### src/rtl/lzc_denormalizer_if.sv
// Handshake bundle for lzc_denormalizer: normalized operand in, reconstructed operand out.
// The master side feeds beats and drives out_ready; the slave side is the denormalizer.
interface lzc_denormalizer_if #(
    parameter int unsigned WIDTH = 16,
    parameter int unsigned COUNT = $clog2(WIDTH)
) ();
    logic             in_valid;
    logic             in_ready;
    logic [WIDTH-1:0] in_mant;
    logic [COUNT:0]   in_nz;
    logic             in_zero;
    logic             out_valid;
    logic             out_ready;
    logic [WIDTH-1:0] out_data;
    logic             out_err;

    modport master (
        output in_valid, in_mant, in_nz, in_zero, out_ready,
        input  in_ready, out_valid, out_data, out_err
    );

    modport slave (
        input  in_valid, in_mant, in_nz, in_zero, out_ready,
        output in_ready, out_valid, out_data, out_err
    );
endinterface

### src/rtl/lzc_denormalizer.sv
// Rebuilds an unnormalized operand from a left-normalized mantissa and its leading-zero
// count, applying one power-of-two right-shift stage per cycle.
module lzc_denormalizer #(
    parameter int unsigned WIDTH = 16,
    parameter int unsigned COUNT = $clog2(WIDTH)
) (
    input logic                clk,
    input logic                rst_n,
    lzc_denormalizer_if.slave  bus
);
    localparam int unsigned NzW    = COUNT + 1;
    localparam int unsigned StageW = (COUNT > 1) ? $clog2(COUNT) : 1;

    if (WIDTH < 2 || (WIDTH & (WIDTH - 1)) != 0 || COUNT != $clog2(WIDTH)) begin : g_bad_width
        $error("lzc_denormalizer: WIDTH must be a power of two >= 2 and COUNT = clog2(WIDTH)");
    end

    typedef enum logic [1:0] {StIdle, StShift, StDone} state_e;

    state_e              state_q, state_d;
    logic [WIDTH-1:0]    data_q, data_d;
    logic [COUNT-1:0]    cnt_q, cnt_d;
    logic [StageW-1:0]   stage_q, stage_d;
    logic                err_q, err_d;

    logic                nz_full;
    logic                nz_over;
    logic [WIDTH-1:0]    shamt;

    // A count of exactly WIDTH is a legal all-zero encoding; only above it is malformed.
    assign nz_full = bus.in_nz >= NzW'(WIDTH);
    assign nz_over = bus.in_nz >  NzW'(WIDTH);
    assign shamt   = WIDTH'(1) << stage_q;

    always_comb begin
        state_d = state_q;
        data_d  = data_q;
        cnt_d   = cnt_q;
        stage_d = stage_q;
        err_d   = err_q;
        unique case (state_q)
            StIdle: begin
                if (bus.in_valid) begin
                    data_d  = bus.in_mant;
                    cnt_d   = bus.in_nz[COUNT-1:0];
                    stage_d = '0;
                    err_d   = nz_over | (!bus.in_zero && !nz_full && !bus.in_mant[WIDTH-1]);
                    if (bus.in_zero || nz_full) begin
                        data_d  = '0;
                        state_d = StDone;
                    end else begin
                        state_d = StShift;
                    end
                end
            end
            StShift: begin
                if (cnt_q[stage_q]) begin
                    data_d = data_q >> shamt;
                end
                stage_d = stage_q + StageW'(1);
                if (stage_q == StageW'(COUNT - 1)) begin
                    state_d = StDone;
                end
            end
            StDone: begin
                if (bus.out_ready) begin
                    state_d = StIdle;
                end
            end
            default: state_d = StIdle;
        endcase
    end

    always_ff @(posedge clk or negedge rst_n) begin
        if (!rst_n) begin
            state_q <= StIdle;
            data_q  <= '0;
            cnt_q   <= '0;
            stage_q <= '0;
            err_q   <= 1'b0;
        end else begin
            state_q <= state_d;
            data_q  <= data_d;
            cnt_q   <= cnt_d;
            stage_q <= stage_d;
            err_q   <= err_d;
        end
    end

    assign bus.in_ready  = (state_q == StIdle);
    assign bus.out_valid = (state_q == StDone);
    assign bus.out_data  = data_q;
    assign bus.out_err   = err_q;
endmodule

### src/flat_wrapper.sv
// flat-port wrapper written by rule: the top's interface ports become plain ports
module lzc_denormalizer_flat 
#(
    parameter int unsigned WIDTH = 16,
    parameter int unsigned COUNT = $clog2(WIDTH)
)
  (clk, rst_n, bus_in_valid, bus_in_mant, bus_in_nz, bus_in_zero, bus_out_ready, bus_in_ready, bus_out_valid, bus_out_data, bus_out_err);
  lzc_denormalizer_if #(.WIDTH(WIDTH), .COUNT(COUNT)) bus_i ();
  input logic clk;
  input logic rst_n;
  input wire logic [$bits(bus_i.in_valid)-1:0] bus_in_valid;
  input wire logic [$bits(bus_i.in_mant)-1:0] bus_in_mant;
  input wire logic [$bits(bus_i.in_nz)-1:0] bus_in_nz;
  input wire logic [$bits(bus_i.in_zero)-1:0] bus_in_zero;
  input wire logic [$bits(bus_i.out_ready)-1:0] bus_out_ready;
  output wire logic [$bits(bus_i.in_ready)-1:0] bus_in_ready;
  output wire logic [$bits(bus_i.out_valid)-1:0] bus_out_valid;
  output wire logic [$bits(bus_i.out_data)-1:0] bus_out_data;
  output wire logic [$bits(bus_i.out_err)-1:0] bus_out_err;
  assign bus_i.in_valid = bus_in_valid;
  assign bus_i.in_mant = bus_in_mant;
  assign bus_i.in_nz = bus_in_nz;
  assign bus_i.in_zero = bus_in_zero;
  assign bus_i.out_ready = bus_out_ready;
  assign bus_in_ready = bus_i.in_ready;
  assign bus_out_valid = bus_i.out_valid;
  assign bus_out_data = bus_i.out_data;
  assign bus_out_err = bus_i.out_err;
  lzc_denormalizer #(.WIDTH(WIDTH), .COUNT(COUNT)) u_core (.clk(clk), .rst_n(rst_n), .bus(bus_i));
endmodule
### config.mk
export PLATFORM = asap7
export DESIGN_NAME = lzc_denormalizer_flat
export DESIGN_NICKNAME = d
export VERILOG_FILES = /design/src/rtl/lzc_denormalizer_if.sv /design/src/rtl/lzc_denormalizer.sv /design/src/flat_wrapper.sv
export SDC_FILE = /design/constraint.sdc
export NUM_CORES = 1
export LEC_CHECK = 0
export ABC_CLOCK_PERIOD_IN_PS = 670
export BUFFER_PORTS_ARGS = -buffer_cell BUFx2_ASAP7_75t_R
export CORE_ASPECT_RATIO = 1.4
export CORE_MARGIN = 0.75
export CORE_UTILIZATION = 45
export CORNER = WC
export CTS_CLUSTER_DIAMETER = 30
export DETAILED_ROUTE_END_ITERATION = 10
export PLACE_DENSITY = 0.77
export SYNTH_ARGS = -nofsm -noshare
export SYNTH_HDL_FRONTEND = slang
export SYNTH_SLANG_ARGS = --single-unit
### constraint.sdc
# times in ps, capacitances in fF
create_clock -name clk -period 670 [get_ports clk]
set_input_delay 33.5 -clock clk [delete_from_list [all_inputs] [get_ports clk]]
set_output_delay 33.5 -clock clk [all_outputs]
set_load 2 [all_outputs]
# Word level (Yosys, flattened, before mapping)
# Index checks and enable logic that the tools add are counted.
# word_totals
inputBits,26
regBits,25
elab_cells,44
out_inout_bits,19
# op_classes
n_lt_le_gt_ge,3
reduce_logical,12
muxes,13
n_eq_ne,7
n_shift,2
bitwise,1
addsub,1
# op_table
op,n
$mux W16,3
$pmux W16 S2,1
$shl A1 B2 Y16 const A,1
$shr A16 B16 Y16,1
$mux W2,5
$pmux W2 S3,1
$reduce_and A3 Y1,2
$ge A5 B5 Y1 const B,1
$gt A5 B5 Y1 const B,1
$eq A2 B2 Y1 const B,2
$ne A2 B1 Y1 const B,2
$ne A2 B2 Y1 const B,2
$pmux W2 S2,1
$reduce_and A2 Y1,2
$logic_not A1 Y1,3
$lt A2 B3 Y1 const B,1
$add A2 B1 Y2 const B,1
$bmux W1 S2,1
$eq A2 B1 Y1 const B,1
$logic_and A1 B1 Y1,2
$logic_not A2 Y1,1
$reduce_bool A2 Y1,1
$logic_or A1 B1 Y1,1
$mux W1,1
$or A1 B1 Y1,1

# Longest topological paths before layout
# Gate-level depths: netlist of the first run.
# logic_depth
word_depth,5
ltp_mapped,7
ltp_nobuf,5

# Worst setup path after synthesis of the first run
# No wires, ideal clock.
# synth_path
path_type,flip-flop to flip-flop
from,register u_core.stage_q[1]
to,register u_core.data_q[14] (netlist: u_core.bus.out_data[14])
stages_incl_launch_ff,8
synth_period_minus_slack_ps,375.0
t_required_ps,636.0
setup_slack_ps,295.0
arrival_ps,341.0
cell_sequence,DFFASRHQNx1 -> BUFx12f -> AND2x4 -> AO211x2 -> AO31x2 -> BUFx6f -> NAND2x1 -> OA21x2
# synth_via
elab_chain_cells,4
# synth_lines
item,line_no,text
"start, declared",lzc_denormalizer.sv:23,"logic [StageW-1:0] stage_q, stage_d;"
"start signal, assigned",lzc_denormalizer.sv:85,stage_q <= stage_d;
$shl A1 B2 Y16 or $bmux W1 S2 (tied branches),"lzc_denormalizer.sv:33, lzc_denormalizer.sv:57",
$shr A16 B16 Y16 or $mux W1 (tied branches),"lzc_denormalizer.sv:58, lzc_denormalizer.sv:57",
$mux W16 or $ne A2 B1 Y1 (tied branches),n/a,
$pmux W16 S2 or $reduce_and A3 Y1 (tied branches),n/a,
"end signal, assigned",lzc_denormalizer.sv:83,data_q <= data_d;
"end, declared",lzc_denormalizer.sv:21,"logic [WIDTH-1:0] data_q, data_d;"
# Several ways; a longest one is shown, not always the timed one. The select of a mux whose other input is x is not followed.
# A chain may end at the register's enable or synchronous reset.

# Final worst setup path of the first run
# layout_path
from,register u_core.stage_q[1]
to,register u_core.data_q[6] (netlist: u_core.bus.out_data[6])
# The elaborated chain is that of the path after synthesis.

==> results_tabular.tex, run 1 <==
\begin{tabular}{lr}
\hline
Metric & Value \\
\hline
\multicolumn{2}{l}{\textbf{Clock tree}} \\
Clock tree buffer depth & 2 \\
Root buffer cell & BUFx2\_ASAP7\_75t\_R \\
Depth of the CTS H-tree & 1 \\
Total setup buffers inserted after CTS & 0 \\
Clock input transition at the sequential cells of the worst setup and hold paths & 70 ps \\
CTS tree & built \\
Post-cts resize count & 0 \\
Hold buffer count at cts & 15 \\
Number of buffers added by the clock tree synthesis step & 3 \\
Sinks on the clock net & 25 \\
Source-to-sink clock delay at the later pin of the worst-skew pair & 76 ps \\
\multicolumn{2}{l}{\textbf{Critical path}} \\
Crit path required time & 714 ps \\
Start-to-end type of the worst setup path & reg2reg \\
Cell-by-cell listing of the critical path & BUFx2 > NOR2x1 > AO22x1 > AOI21x1 > AOI221x1 > AOI21x1 \\
Most used cell along the critical path & AOI21x1\_ASAP7\_75t\_R \\
Data arrival time of the worst path & 561 ps \\
Kind of launch point of the worst setup path & register \\
Critical Path Slowest Stage Cell & DFFASRHQNx1\_ASAP7\_75t\_R \\
Biggest cell delay along the critical path & 163 ps \\
Type of destination of the critical path & register \\
Highest fanout seen on the critical path & 28 \\
\multicolumn{2}{l}{\textbf{Global routing}} \\
Via count of the first global-routing pass & 2019 \\
Largest net degree at the start of global routing & 29 \\
GR Overflow Total & 0 \\
Wire length of the first global-routing pass & 855 um \\
Total global routing track utilization & 7.890\% \\
\multicolumn{2}{l}{\textbf{Place}} \\
Placed instance count & 323 \\
Half-perimeter wire length after placement & 386.5 um \\
Cell area after placement & 30.97 um2 \\
GPL Wtd Cong & 0.5180 \\
Number of buffers inserted by port buffering & 44 \\
\multicolumn{2}{l}{\textbf{Timing}} \\
Hold Worst Slack & 6.594 ps \\
Fin Clk Skew & 8.546 ps \\
Final critical-path share of the clock period & 77.12\% \\
Final number of max-transition violations & 0 \\
Final Hold Violating Endpoints & 0 \\
Transition time at the pin with the least slew margin & 167.3 ps \\
Final-layout setup total negative slack & 0 ps \\
Setup violations, final & 0 \\
RSZ-0062 raised after global routing & no \\
Min cycle time layout & 516.7 ps \\
Tightest slew margin relative to the limit & 47.71\% \\
Peak Freq & 1935 MHz \\
\multicolumn{2}{l}{\textbf{Power and ir drop}} \\
Largest vdd supply drop & 1797 uV \\
Leakage & 0.2933 uW \\
Power density over the cells & 8118 nW/um2 \\
\multicolumn{2}{l}{\textbf{Logic synthesis}} \\
Post-synth top cells & AO21x1\_ASAP7\_75t\_R (26), DFFASRHQNx1\_ASAP7\_75t\_R (25), INVx1\_ASAP7\_75t\_R (23) \\
Share of the yosys chip area belonging to registers & 36.01\% \\
Synth Register Bits & 25 \\
Post-synthesis instance total & 201 \\
Mapped Avg Cell Area & 0.1309 um2 \\
Dominant synthesized flop cell & DFFASRHQNx1\_ASAP7\_75t\_R \\
Proportion of register bits with asynchronous set or reset after synthesis & 100.0\% \\
Area of the mapped netlist & 26.32 um2 \\
Cell with the most instances after synthesis & AO21x1\_ASAP7\_75t\_R \\
Yosys warning total & 1 \\
Proportion of netlist area held by the largest area contributor & 36.01\% \\
Biggest area contributors in the synthesized netlist & DFFASRHQNx1\_ASAP7\_75t\_R (36\%), AO21x1\_ASAP7\_75t\_R (8.6\%), OA21x2\_ASAP7\_75t\_R (7.8\%) \\
Yosys top cell by area & DFFASRHQNx1\_ASAP7\_75t\_R \\
Post-synthesis cell type count & 31 \\
\multicolumn{2}{l}{\textbf{Cells and area}} \\
Area Growth Syn to Fin & 24.38\% \\
Post-route standard cell area excluding fillers & 32.73 um2 \\
Total number of nets in the final design & 308 \\
Final cell count without fillers & 347 \\
Share of post-route cells with drive strength above 1 & 41.28\% \\
N\_diodes & 0 \\
\multicolumn{2}{l}{\textbf{Routing}} \\
Final antenna-violating net count & 0 \\
Detail-routed via count per cell & 6.078 \\
Length of routed M4 wiring & 47 um \\
Via count of the routed design & 2109 \\
Count of routing violations after the opening detailed-route iteration & 35 \\
Sum of routed wire length over all layers & 517 um \\
1st-pass router iterations & 2 \\
Post-route DRC & 0 \\
Post-route M2 wirelength & 180 um \\
Amount of wire on M3 after detailed routing & 267 um \\
WL per Instance & 1.490 um \\
\multicolumn{2}{l}{\textbf{Hold path}} \\
Min-delay worst type & in2reg \\
\multicolumn{2}{l}{\textbf{Floorplanning}} \\
Number of top-level pins & 45 \\
Effective utilization at floorplan & 45.96\% \\
DIE AREA & 83.99 um2 \\
Number of placement rows & 33 \\
Die extent in x & 7.963 um \\
Height of the die & 10.55 um \\
Core Footprint & 57.26 um2 \\
\multicolumn{2}{l}{\textbf{Run}} \\
Reported max-cap violation count & 0 \\
\multicolumn{2}{l}{\textbf{Run status}} \\
Status & complete, no violations \\
\hline
\end{tabular}
per-layer routing:
metal / global-route usage [%] / share of wire, %
M4: 1.461 / 9.1
M6: 0 / 0
M7: 0 / 0
M5: 2.567 / 3.9
M3: 16.60 / 52
M2: 17.66 / 35
through the flow:
step | total power [uW] | util, % | worst slack, ps
2_1_floorplan | 231.8 | - | 295.0
3_3_place_gp | 249.0 | 54.09 | 168.6
3_5_place_dp | 249.3 | 54.09 | 167.0
4_1_cts | 265.8 | 56.53 | 154.8
5_1_grt | 277.8 | 57.17 | 128.1
6_report | 265.7 | 57.17 | 153.3
cells by family after synthesis:
group | share of synthesized area [%]
buffers and inverters | 11.58
AOI/OAI and AO/OA | 34.07
other | 0.1662
and+or+nand+nor | 18.17
DFF | 36.01
flip-flops by register name (all words and copies together), names as in the netlist:
signal and flops:
u_core.cnt_q 4, u_core.stage_q 2, u_core.state_q 2, u_core.bus.out_err 1
u_core.bus.out_data 16
cell type report:
type	instances	area [um2]
Multi-Input combinational cell	133	13.75
Tie cell	25	1.094
Fill cell	333	24.52
Tap cell	66	1.925
Clock inverter	1	0.08748
Inverter	26	1.225
Sequential cell	25	9.477
Timing Repair Buffer	68	4.957
Clock buffer	3	0.2187
power breakdown:
group,internal (uW),switching [uW],total [uW]
sequential,60.9,22.3,83.2
clock,4.31,10.9,15.2
combinational,86.6,80.6,167
total,152,114,266
critical path: cells and delay by family (launching register included):
family,cells,cell delay [ps]
AO/OA/AOI/OAI,4,134
buffers and inverters,1,121
AND/OR/NAND/NOR,1,63
flip-flops,1,163
final timing paths:
kind	start	depth (start not counted)	end	slack, ps
setup / recovery	u_core.stage_q[1]	6	u_core.bus.out_data[6]	153
hold / removal	bus_in_mant[1]	3	u_core.bus.out_data[1]	7
setup reg to reg	u_core.stage_q[1]	6	u_core.bus.out_data[6]	153
hold reg to reg	u_core.bus.out_data[6]	1	u_core.bus.out_data[6]	92
max in group asynchronous	rst_n	3	u_core.bus.out_err	603
min in group asynchronous	rst_n	3	u_core.bus.out_data[1]	21
cell usage in the layout, fill, tap and decap left out, types with 3 or more instances in the layout:
cell	count
OA211x2_ASAP7_75t_R	7
NAND2x1_ASAP7_75t_R	19
AND2x2_ASAP7_75t_R	6
NOR2x1_ASAP7_75t_R	13
AOI21x1_ASAP7_75t_R	5
OR2x2_ASAP7_75t_R	3
BUFx2_ASAP7_75t_R	71
INVx1_ASAP7_75t_R	23
AO21x1_ASAP7_75t_R	26
AO32x1_ASAP7_75t_R	10
DFFASRHQNx1_ASAP7_75t_R	25
TIEHIx1_ASAP7_75t_R	25
AND3x1_ASAP7_75t_R	7
OA21x2_ASAP7_75t_R	20
AO22x1_ASAP7_75t_R	3
Power figures use the tool's default switching activity.
==> run 2, diff against run 1 <==
Settings changed: ABC_AREA set to 1, ABC_CLOCK_PERIOD_IN_PS 670 to 430, PLACE_DENSITY 0.77 to 0.79.
Clock period 670 ps to 430 ps, I/O delays scaled along.
==> run 2 against run 1 <==
Effect of this change:
- sequential power increased by 31%
- power increased by 52%
- fmax grew 26%
- die area up 11%
- highest routed layer unchanged
- global-route usage up 1.5 points
- sequential share of layout area decreased by 4.5 points
- final area rose by 18%
==> results_tabular.tex, run 2 <==
\begin{tabular}{lr}
\hline
Metric & Value \\
\hline
\multicolumn{2}{l}{\textbf{Routing}} \\
WL per Instance & 1.612 um (+8.2\%) \\
Sum of routed wire length over all layers & 677 um (+31\%) \\
Count of routing violations after the opening detailed-route iteration & 46 (+31\%) \\
Final antenna-violating net count & 0 (unchanged) \\
Detail-routed via count per cell & 5.888 (-3.1\%) \\
Via count of the routed design & 2473 (+17\%) \\
Post-route DRC & 0 (unchanged) \\
1st-pass router iterations & 3 (+1) \\
\multicolumn{2}{l}{\textbf{Global routing}} \\
Via count of the first global-routing pass & 2453 (+21\%) \\
Largest net degree at the start of global routing & 26 (-10\%) \\
Total global routing track utilization & 9.371\% (+1.5 points) \\
GR Overflow Total & 0 (unchanged) \\
Wire length of the first global-routing pass & 1089 um (+27\%) \\
\multicolumn{2}{l}{\textbf{Timing}} \\
Tightest slew margin relative to the limit & 46.45\% (-1.3 points) \\
Final-layout setup total negative slack & 0 ps (unchanged) \\
Final number of max-transition violations & 0 (unchanged) \\
Fin Clk Skew & 10.08 ps (+1.534 ps) \\
Min cycle time layout & 411.7 ps (-105.0 ps) \\
Peak Freq & 2429 MHz (+26\%) \\
Transition time at the pin with the least slew margin & 171.3 ps (+4.032 ps) \\
Setup violations, final & 0 (unchanged) \\
RSZ-0062 raised after global routing & no \\
Final critical-path share of the clock period & 95.73\% (+19 points) \\
Final Hold Violating Endpoints & 0 (unchanged) \\
\multicolumn{2}{l}{\textbf{Power and ir drop}} \\
Power share of the sequential group & 26.9\% (-4.4 points) \\
Clock power share & 5.8\% (about the same) \\
Largest vdd supply drop & 3054 uV (+70\%) \\
Switching power as a share of total power & 52.14\% (+9.4 points) \\
Power density over the cells & 10450 nW/um2 (+29\%) \\
Leakage & 0.3851 uW (+31\%) \\
Net switching component of the power & 211.2 uW (+86\%) \\
Proportion of power drawn by combinational gates & 67.3\% (+4.3 points) \\
Cell Int Power & 193.5 uW (+28\%) \\
\multicolumn{2}{l}{\textbf{Logic synthesis}} \\
Post-synthesis instance total & 241 (+20\%) \\
Post-synthesis cell type count & 27 (-13\%) \\
Cell with the most instances after synthesis & NAND2x1\_ASAP7\_75t\_R \\
Synthesized-area fraction occupied by and/or/nand/nor cells & 28.19\% (+10 points) \\
Proportion of netlist area held by the largest area contributor & 31.86\% (-4.1 points) \\
Share of the yosys chip area belonging to registers & 31.86\% (-4.1 points) \\
Yosys warning total & 1 (unchanged) \\
Mapped Avg Cell Area & 0.1234 um2 (-5.7\%) \\
Proportion of register bits with asynchronous set or reset after synthesis & 100.0\% (unchanged) \\
Largest family of logic cells by synthesized area & compound AO/OA/AOI/OAI gates \\
Post-synthesis share of cell area spent on xor and xnor gates & 0\% (unchanged) \\
Area share of fa/ha/maj cells after synthesis & 0\% (unchanged) \\
Post-synth top cells & NAND2x1\_ASAP7\_75t\_R (42), INVx1\_ASAP7\_75t\_R (30), NOR2x1\_ASAP7\_75t\_R (29) \\
Biggest area contributors in the synthesized netlist & DFFASRHQNx1\_ASAP7\_75t\_R (32\%), NAND2x1\_ASAP7\_75t\_R (12\%), OAI21x1\_ASAP7\_75t\_R (9.8\%) \\
Area of the mapped netlist & 29.74 um2 (+13\%) \\
Dominant synthesized flop cell & DFFASRHQNx1\_ASAP7\_75t\_R \\
Compound-cell area share of the yosys netlist & 30.83\% (-3.2 points) \\
Yosys top cell by area & DFFASRHQNx1\_ASAP7\_75t\_R \\
Synth Register Bits & 25 (unchanged) \\
\multicolumn{2}{l}{\textbf{Cells and area}} \\
Share of post-route cells with drive strength above 1 & 31.71\% (-9.6 points) \\
Area Growth Syn to Fin & 30.39\% \\
Max FFs per register & 16 (unchanged) \\
N\_diodes & 0 (unchanged) \\
Total number of nets in the final design & 377 (+22\%) \\
Post-route standard cell area excluding fillers & 38.78 um2 (+18\%) \\
Most frequent cells in the layout & BUFx2\_ASAP7\_75t\_R (93), NAND2x1\_ASAP7\_75t\_R (42), INVx1\_ASAP7\_75t\_R (30), NOR2x1\_ASAP7\_75t\_R (29) \\
Most frequent standard cell in the layout excluding fill and tap cells & BUFx2\_ASAP7\_75t\_R \\
Number of fill cells & 382 (+15\%) \\
\multicolumn{2}{l}{\textbf{Clock tree}} \\
CTS tree & built \\
Post-cts resize count & 0 (unchanged) \\
Clock input transition at the sequential cells of the worst setup and hold paths & 69 ps (about the same) \\
Sinks on the clock net & 25 (unchanged) \\
Source-to-sink clock delay at the later pin of the worst-skew pair & 76 ps (about the same) \\
Clock tree buffer depth & 2 (unchanged) \\
Depth of the CTS H-tree & 1 (unchanged) \\
Number of buffers added by the clock tree synthesis step & 3 (unchanged) \\
Root buffer cell & BUFx2\_ASAP7\_75t\_R \\
\multicolumn{2}{l}{\textbf{Critical path}} \\
Crit path required time & 479 ps (-235 ps) \\
Highest fanout seen on the critical path & 24 (-14\%) \\
Type of destination of the critical path & register \\
Data arrival time of the worst path & 461 ps (-100 ps) \\
Critical R2R Launch & u\_core.stage\_q[0] \\
Start-to-end type of the worst setup path & reg2reg \\
Worst reg2reg setup slack & 18 ps (-135 ps) \\
FF-to-FF End & u\_core.bus.out\_data[13] \\
Kind of launch point of the worst setup path & register \\
Reg2Reg Depth & 8 (+2) \\
\multicolumn{2}{l}{\textbf{Floorplanning}} \\
Effective utilization at floorplan & 45.89\% (-0.070 points) \\
DIE AREA & 93.08 um2 (+11\%) \\
Core Footprint & 64.81 um2 (+13\%) \\
Height of the die & 11.12 um (+5.4\%) \\
Die extent in x & 8.371 um (+5.1\%) \\
Number of top-level pins & 45 (unchanged) \\
Number of placement rows & 35 (+6.1\%) \\
\multicolumn{2}{l}{\textbf{Place}} \\
Number of buffers inserted by port buffering & 44 (unchanged) \\
Cell area after placement & 36.01 um2 (+16\%) \\
Half-perimeter wire length after placement & 520.2 um (+35\%) \\
GPL Wtd Cong & 0.5845 (+13\%) \\
\multicolumn{2}{l}{\textbf{Run status}} \\
Status & complete, no violations \\
\multicolumn{2}{l}{\textbf{Hold path}} \\
Min-delay worst type & in2async \\
\multicolumn{2}{l}{\textbf{Run}} \\
Reported max-cap violation count & 0 (unchanged) \\
\hline
\end{tabular}
==> run 2: cell types whose count changed after synthesis, sizes merged, moves of 6 or more <==
cell	delta
OAI21	+24
NAND2	+23
NOR2	+17
OA21	-16
AOI21	+13
AO21	-11
INV	+9
AO32	-8
AOI22	+7
OA211	-7
BUF	-6
==> run 2: layout make-up <==
cell class              instances  area (um2)  area share, %
flip-flops and latches         25       9.477          24.44
well taps                      70       2.041          5.263
repair buffers                 91       6.721          17.33
inverters                      35       1.604          4.135
multi-input cells             170       17.55          45.26
clock buffers                   4      0.2916         0.7519
tie cells                      25       1.094          2.820
==> run 2: worst max path at each step <==
stage | end | startpoint | slack, ps
6_report | u_core.bus.out_data[13] | u_core.stage_q[0] | 18
3_5_place_dp | u_core.bus.out_data[2] | u_core.stage_q[0] | 26
3_3_place_gp | u_core.state_q[0] | u_core.state_q[1] | 28
4_1_cts | u_core.bus.out_data[2] | u_core.stage_q[0] | 20
5_1_grt | u_core.bus.out_data[2] | u_core.stage_q[0] | 6
2_1_floorplan | u_core.bus.out_data[13] | u_core.stage_q[0] | 9
==> run 2: per-stage QoR <==
stage	hold WS, ps	setup WS [ps]	power (uW)	instances	util [%]
2_1_floorplan	-6.748	8.799	325.1	265	-
3_3_place_gp	59.24	28.42	373.7	382	55.57
3_5_place_dp	59.89	25.66	375.2	382	55.57
4_1_cts	1.676	20.31	402.0	417	59.51
5_1_grt	2.918	6.423	422.0	420	59.84
6_report	4.813	18.35	405.1	420	59.84
==> run 2: logic make-up (layout without fill, tap and decap cells) <==
group           after synthesis  after routing
buf+inv                      45            130
compound gates               79             79
flops                        25             25
other cells                   1             25
simple gates                 91             91
==> run 2: per-layer routing <==
| layer | global-route usage (%) | wire [um] | vias to the layer above |
|---|---|---|---|
| M4 | 1.505 | 52 | 26 |
| M3 | 22.05 | 386 | 130 |
| M1 | - | - | 982 |
| M7 | 0 | 0 | - |
| M6 | 0 | 0 | 0 |
| M2 | 19.24 | 221 | 1335 |
| M5 | 2.028 | 17 | 0 |
==> run 2: what timing repair did <==
item,CTS,global route
setup buffers,0,3
hold buffers,31,0
setup endpoints to repair,0,5
endpoints found under the hold margin,47,0
==> run 2: worst max-delay path, stage by stage (launching register included) <==
cell,delay (ps)
DFFASRHQNx1_ASAP7_75t_R,106
BUFx3_ASAP7_75t_R,58
NOR2x1_ASAP7_75t_R,36
OAI21x1_ASAP7_75t_R,36
NAND2x1_ASAP7_75t_R,21
OAI21x1_ASAP7_75t_R,23
BUFx6f_ASAP7_75t_R,52
NAND2x1_ASAP7_75t_R,28
OAI21x1_ASAP7_75t_R,16
==> run 2: power groups by stage <==
stage                     clock network (uW)  registers [uW]  logic (uW)
after floorplan                            0             107         218
after global placement                     0             111         263
after detailed placement                   0             111         264
after CTS                               24.0             110         268
after global routing                    25.3             111         286
final                                   23.6             109         273
==> run 3, diff against run 2 <==
Settings changed: ABC_CLOCK_PERIOD_IN_PS 430 to 530, PLACE_DENSITY 0.79 to 0.76, REMOVE_ABC_BUFFERS set to 1.
Clock period 430 ps to 530 ps, I/O delays scaled along.
==> run 3 against run 2 <==
Effect of this change:
- clock skew shrank 1.1 ps
- count of clock-buffer cells in the layout shrank 1
- final cell count shrank 1.7%
- core utilization shrank 0.88 points
- largest power group unchanged
==> results_tabular.tex, run 3 (same netlist as run 2, synthesis figures left out) <==
\begin{tabular}{lr}
\hline
Metric & Value \\
\hline
\multicolumn{2}{l}{\textbf{Run status}} \\
Status & complete, no violations \\
\multicolumn{2}{l}{\textbf{Clock tree}} \\
Post-cts resize count & 0 (unchanged) \\
Number of buffers added by the clock tree synthesis step & 3 (unchanged) \\
Sinks on the clock net & 25 (unchanged) \\
CTS tree & built \\
Clock tree buffer depth & 2 (unchanged) \\
Clock input transition at the sequential cells of the worst setup and hold paths & 78 ps (+9 ps) \\
Root buffer cell & BUFx2\_ASAP7\_75t\_R \\
Source-to-sink clock delay at the later pin of the worst-skew pair & 80 ps (+4 ps) \\
Depth of the CTS H-tree & 1 (unchanged) \\
\multicolumn{2}{l}{\textbf{Routing}} \\
Post-route M2 wirelength & 238 um (+7.7\%) \\
Detail-routed via count per cell & 5.949 (+1.0\%) \\
Via count of the routed design & 2457 (-0.65\%) \\
Sum of routed wire length over all layers & 695 um (+2.7\%) \\
Post-route DRC & 0 (unchanged) \\
Length of routed M4 wiring & 59 um (+13\%) \\
Amount of wire on M3 after detailed routing & 377 um (-2.3\%) \\
WL per Instance & 1.683 um (+4.4\%) \\
Final antenna-violating net count & 0 (unchanged) \\
Count of routing violations after the opening detailed-route iteration & 26 (-43\%) \\
1st-pass router iterations & 2 (-1) \\
\multicolumn{2}{l}{\textbf{Cells and area}} \\
N\_diodes & 0 (unchanged) \\
Final cell count without fillers & 413 (-1.7\%) \\
End-of-flow core utilization & 58.97\% (-0.88 points) \\
Area Growth Syn to Fin & 28.48\% \\
Most frequent cells in the layout & BUFx2\_ASAP7\_75t\_R (86), NAND2x1\_ASAP7\_75t\_R (42), INVx1\_ASAP7\_75t\_R (30), NOR2x1\_ASAP7\_75t\_R (29) \\
Post-route standard cell area excluding fillers & 38.21 um2 (-1.5\%) \\
Max FFs per register & 16 (unchanged) \\
Most frequent standard cell in the layout excluding fill and tap cells & BUFx2\_ASAP7\_75t\_R \\
Total number of nets in the final design & 370 (-1.9\%) \\
Number of fill cells & 358 (-6.3\%) \\
Share of post-route cells with drive strength above 1 & 30.32\% (-1.4 points) \\
\multicolumn{2}{l}{\textbf{Timing}} \\
Final critical-path share of the clock period & 85.03\% (-11 points) \\
RSZ-0062 raised after global routing & no \\
Min cycle time layout & 450.7 ps (+39.03 ps) \\
Peak Freq & 2219 MHz (-8.7\%) \\
Fin Clk Skew & 9.020 ps (-1.060 ps) \\
Worst Setup Slack, final & 79.32 ps (+60.97 ps) \\
Transition time at the pin with the least slew margin & 179.2 ps (+7.882 ps) \\
Final number of max-transition violations & 0 (unchanged) \\
Setup violations, final & 0 (unchanged) \\
Final Hold Violating Endpoints & 0 (unchanged) \\
Tightest slew margin relative to the limit & 43.99\% (-2.5 points) \\
\multicolumn{2}{l}{\textbf{Floorplanning}} \\
Core Footprint & 64.81 um2 (unchanged) \\
Number of placement rows & 35 (unchanged) \\
Height of the die & 11.12 um (unchanged) \\
Effective utilization at floorplan & 45.89\% (unchanged) \\
DIE AREA & 93.08 um2 (unchanged) \\
Number of top-level pins & 45 (unchanged) \\
Die extent in x & 8.371 um (unchanged) \\
\multicolumn{2}{l}{\textbf{Critical path}} \\
Data arrival time of the worst path & 503 ps (+42 ps) \\
Type of destination of the critical path & register \\
Crit path required time & 582 ps (+103 ps) \\
Kind of launch point of the worst setup path & register \\
Highest fanout seen on the critical path & 8 (-67\%) \\
Start-to-end type of the worst setup path & reg2reg \\
\multicolumn{2}{l}{\textbf{Power and ir drop}} \\
Cell Int Power & 152.7 uW (-21\%) \\
Power share of the sequential group & 28.7\% (+1.8 points) \\
Leakage & 0.3746 uW (-2.7\%) \\
Power density over the cells & 8528 nW/um2 (-18\%) \\
Net switching component of the power & 172.8 uW (-18\%) \\
Largest vdd supply drop & 2270 uV (-26\%) \\
Clock power share & 6.4\% (+0.6 points) \\
Switching power as a share of total power & 53.02\% (+0.87 points) \\
Proportion of power drawn by combinational gates & 64.9\% (-2.4 points) \\
\multicolumn{2}{l}{\textbf{Hold path}} \\
Min-delay worst type & in2reg \\
\multicolumn{2}{l}{\textbf{Global routing}} \\
Wire length of the first global-routing pass & 1137 um (+4.4\%) \\
GR Overflow Total & 0 (unchanged) \\
Total global routing track utilization & 9.661\% (+0.29 points) \\
Largest net degree at the start of global routing & 26 (unchanged) \\
Via count of the first global-routing pass & 2525 (+2.9\%) \\
\multicolumn{2}{l}{\textbf{Run}} \\
Reported max-cap violation count & 0 (unchanged) \\
\multicolumn{2}{l}{\textbf{Place}} \\
GPL Wtd Cong & 0.5474 (-6.3\%) \\
Placed instance count & 378 (-1.0\%) \\
Half-perimeter wire length after placement & 536 um (+3.0\%) \\
Cell area after placement & 35.65 um2 (-1.0\%) \\
Number of buffers inserted by port buffering & 44 (unchanged) \\
Worst slack after detailed placement & 95.16 ps (+69.51 ps) \\
\hline
\end{tabular}
[run 3: area by class of cell]
type                    instances  area [um2]  area share [%]
tie cells                      25       1.094           2.862
flip-flops and latches         25       9.477           24.80
inverters                      35       1.604           4.197
repair buffers                 84       6.138           16.06
clock buffers                   3      0.2187          0.5723
multi-input cells             170       17.55           45.94
clock inverters                 1     0.08748          0.2289
well taps                      70       2.041           5.341
[run 3: worst paths after layout]
check	endpoint	slack (ps)	startpoint	cells past startpoint
min reg2reg	u_core.bus.out_data[14]	101	u_core.bus.out_data[14]	1
min	u_core.bus.out_err	0.2	bus_in_mant[15]	4
max reg2reg	u_core.bus.out_data[3]	79	u_core.stage_q[0]	8
max	u_core.bus.out_data[3]	79	u_core.stage_q[0]	8
max in group asynchronous	u_core.cnt_q[1]	474	rst_n	3
min in group asynchronous	u_core.bus.out_data[12]	10	rst_n	3
[run 3: what timing repair did]
item	4_1_cts	5_1_grt
endpoints found under the setup margin	0	0
hold buffers	31	0
endpoints found under the hold margin	46	0
setup buffers	0	0
[run 3: worst max-delay path, stage by stage (launching register included)]
cell and delay (ps):
DFFASRHQNx1_ASAP7_75t_R 153, BUFx2_ASAP7_75t_R 71, NAND2x1_ASAP7_75t_R 39, BUFx2_ASAP7_75t_R 49, NOR2x1_ASAP7_75t_R 20, NOR2x1_ASAP7_75t_R 21
AOI21x1_ASAP7_75t_R 23, NOR3x1_ASAP7_75t_R 25, AOI21x1_ASAP7_75t_R 19
[run 3: stage by stage]
step	total power [uW]	hold WS, ps	TNS [ps]
CTS	325.6	0.1247	0
global placement	301.6	63.63	0
global route	340.4	0.8734	0
finish	325.9	0.1729	0
floorplan	252.9	-1.748	-489.7
detailed placement	302.8	64.48	0
[run 3: power groups by stage]
stage | sequential (uW) | combinational [uW] | clock (uW)
after floorplan | 92.9 | 160 | 0
after global placement | 94.5 | 207 | 0
after detailed placement | 94.5 | 208 | 0
after CTS | 93.3 | 212 | 20.7
after global routing | 95.2 | 223 | 22.0
final | 93.5 | 212 | 20.9
[run 3: layer usage]
layer  part of all wire (%)  global-route usage, %
M7                        0                      0
M6                        0                      0
M5                      2.7                  2.212
M4                      8.5                  1.915
M3                       54                  21.78
M2                       34                  20.57
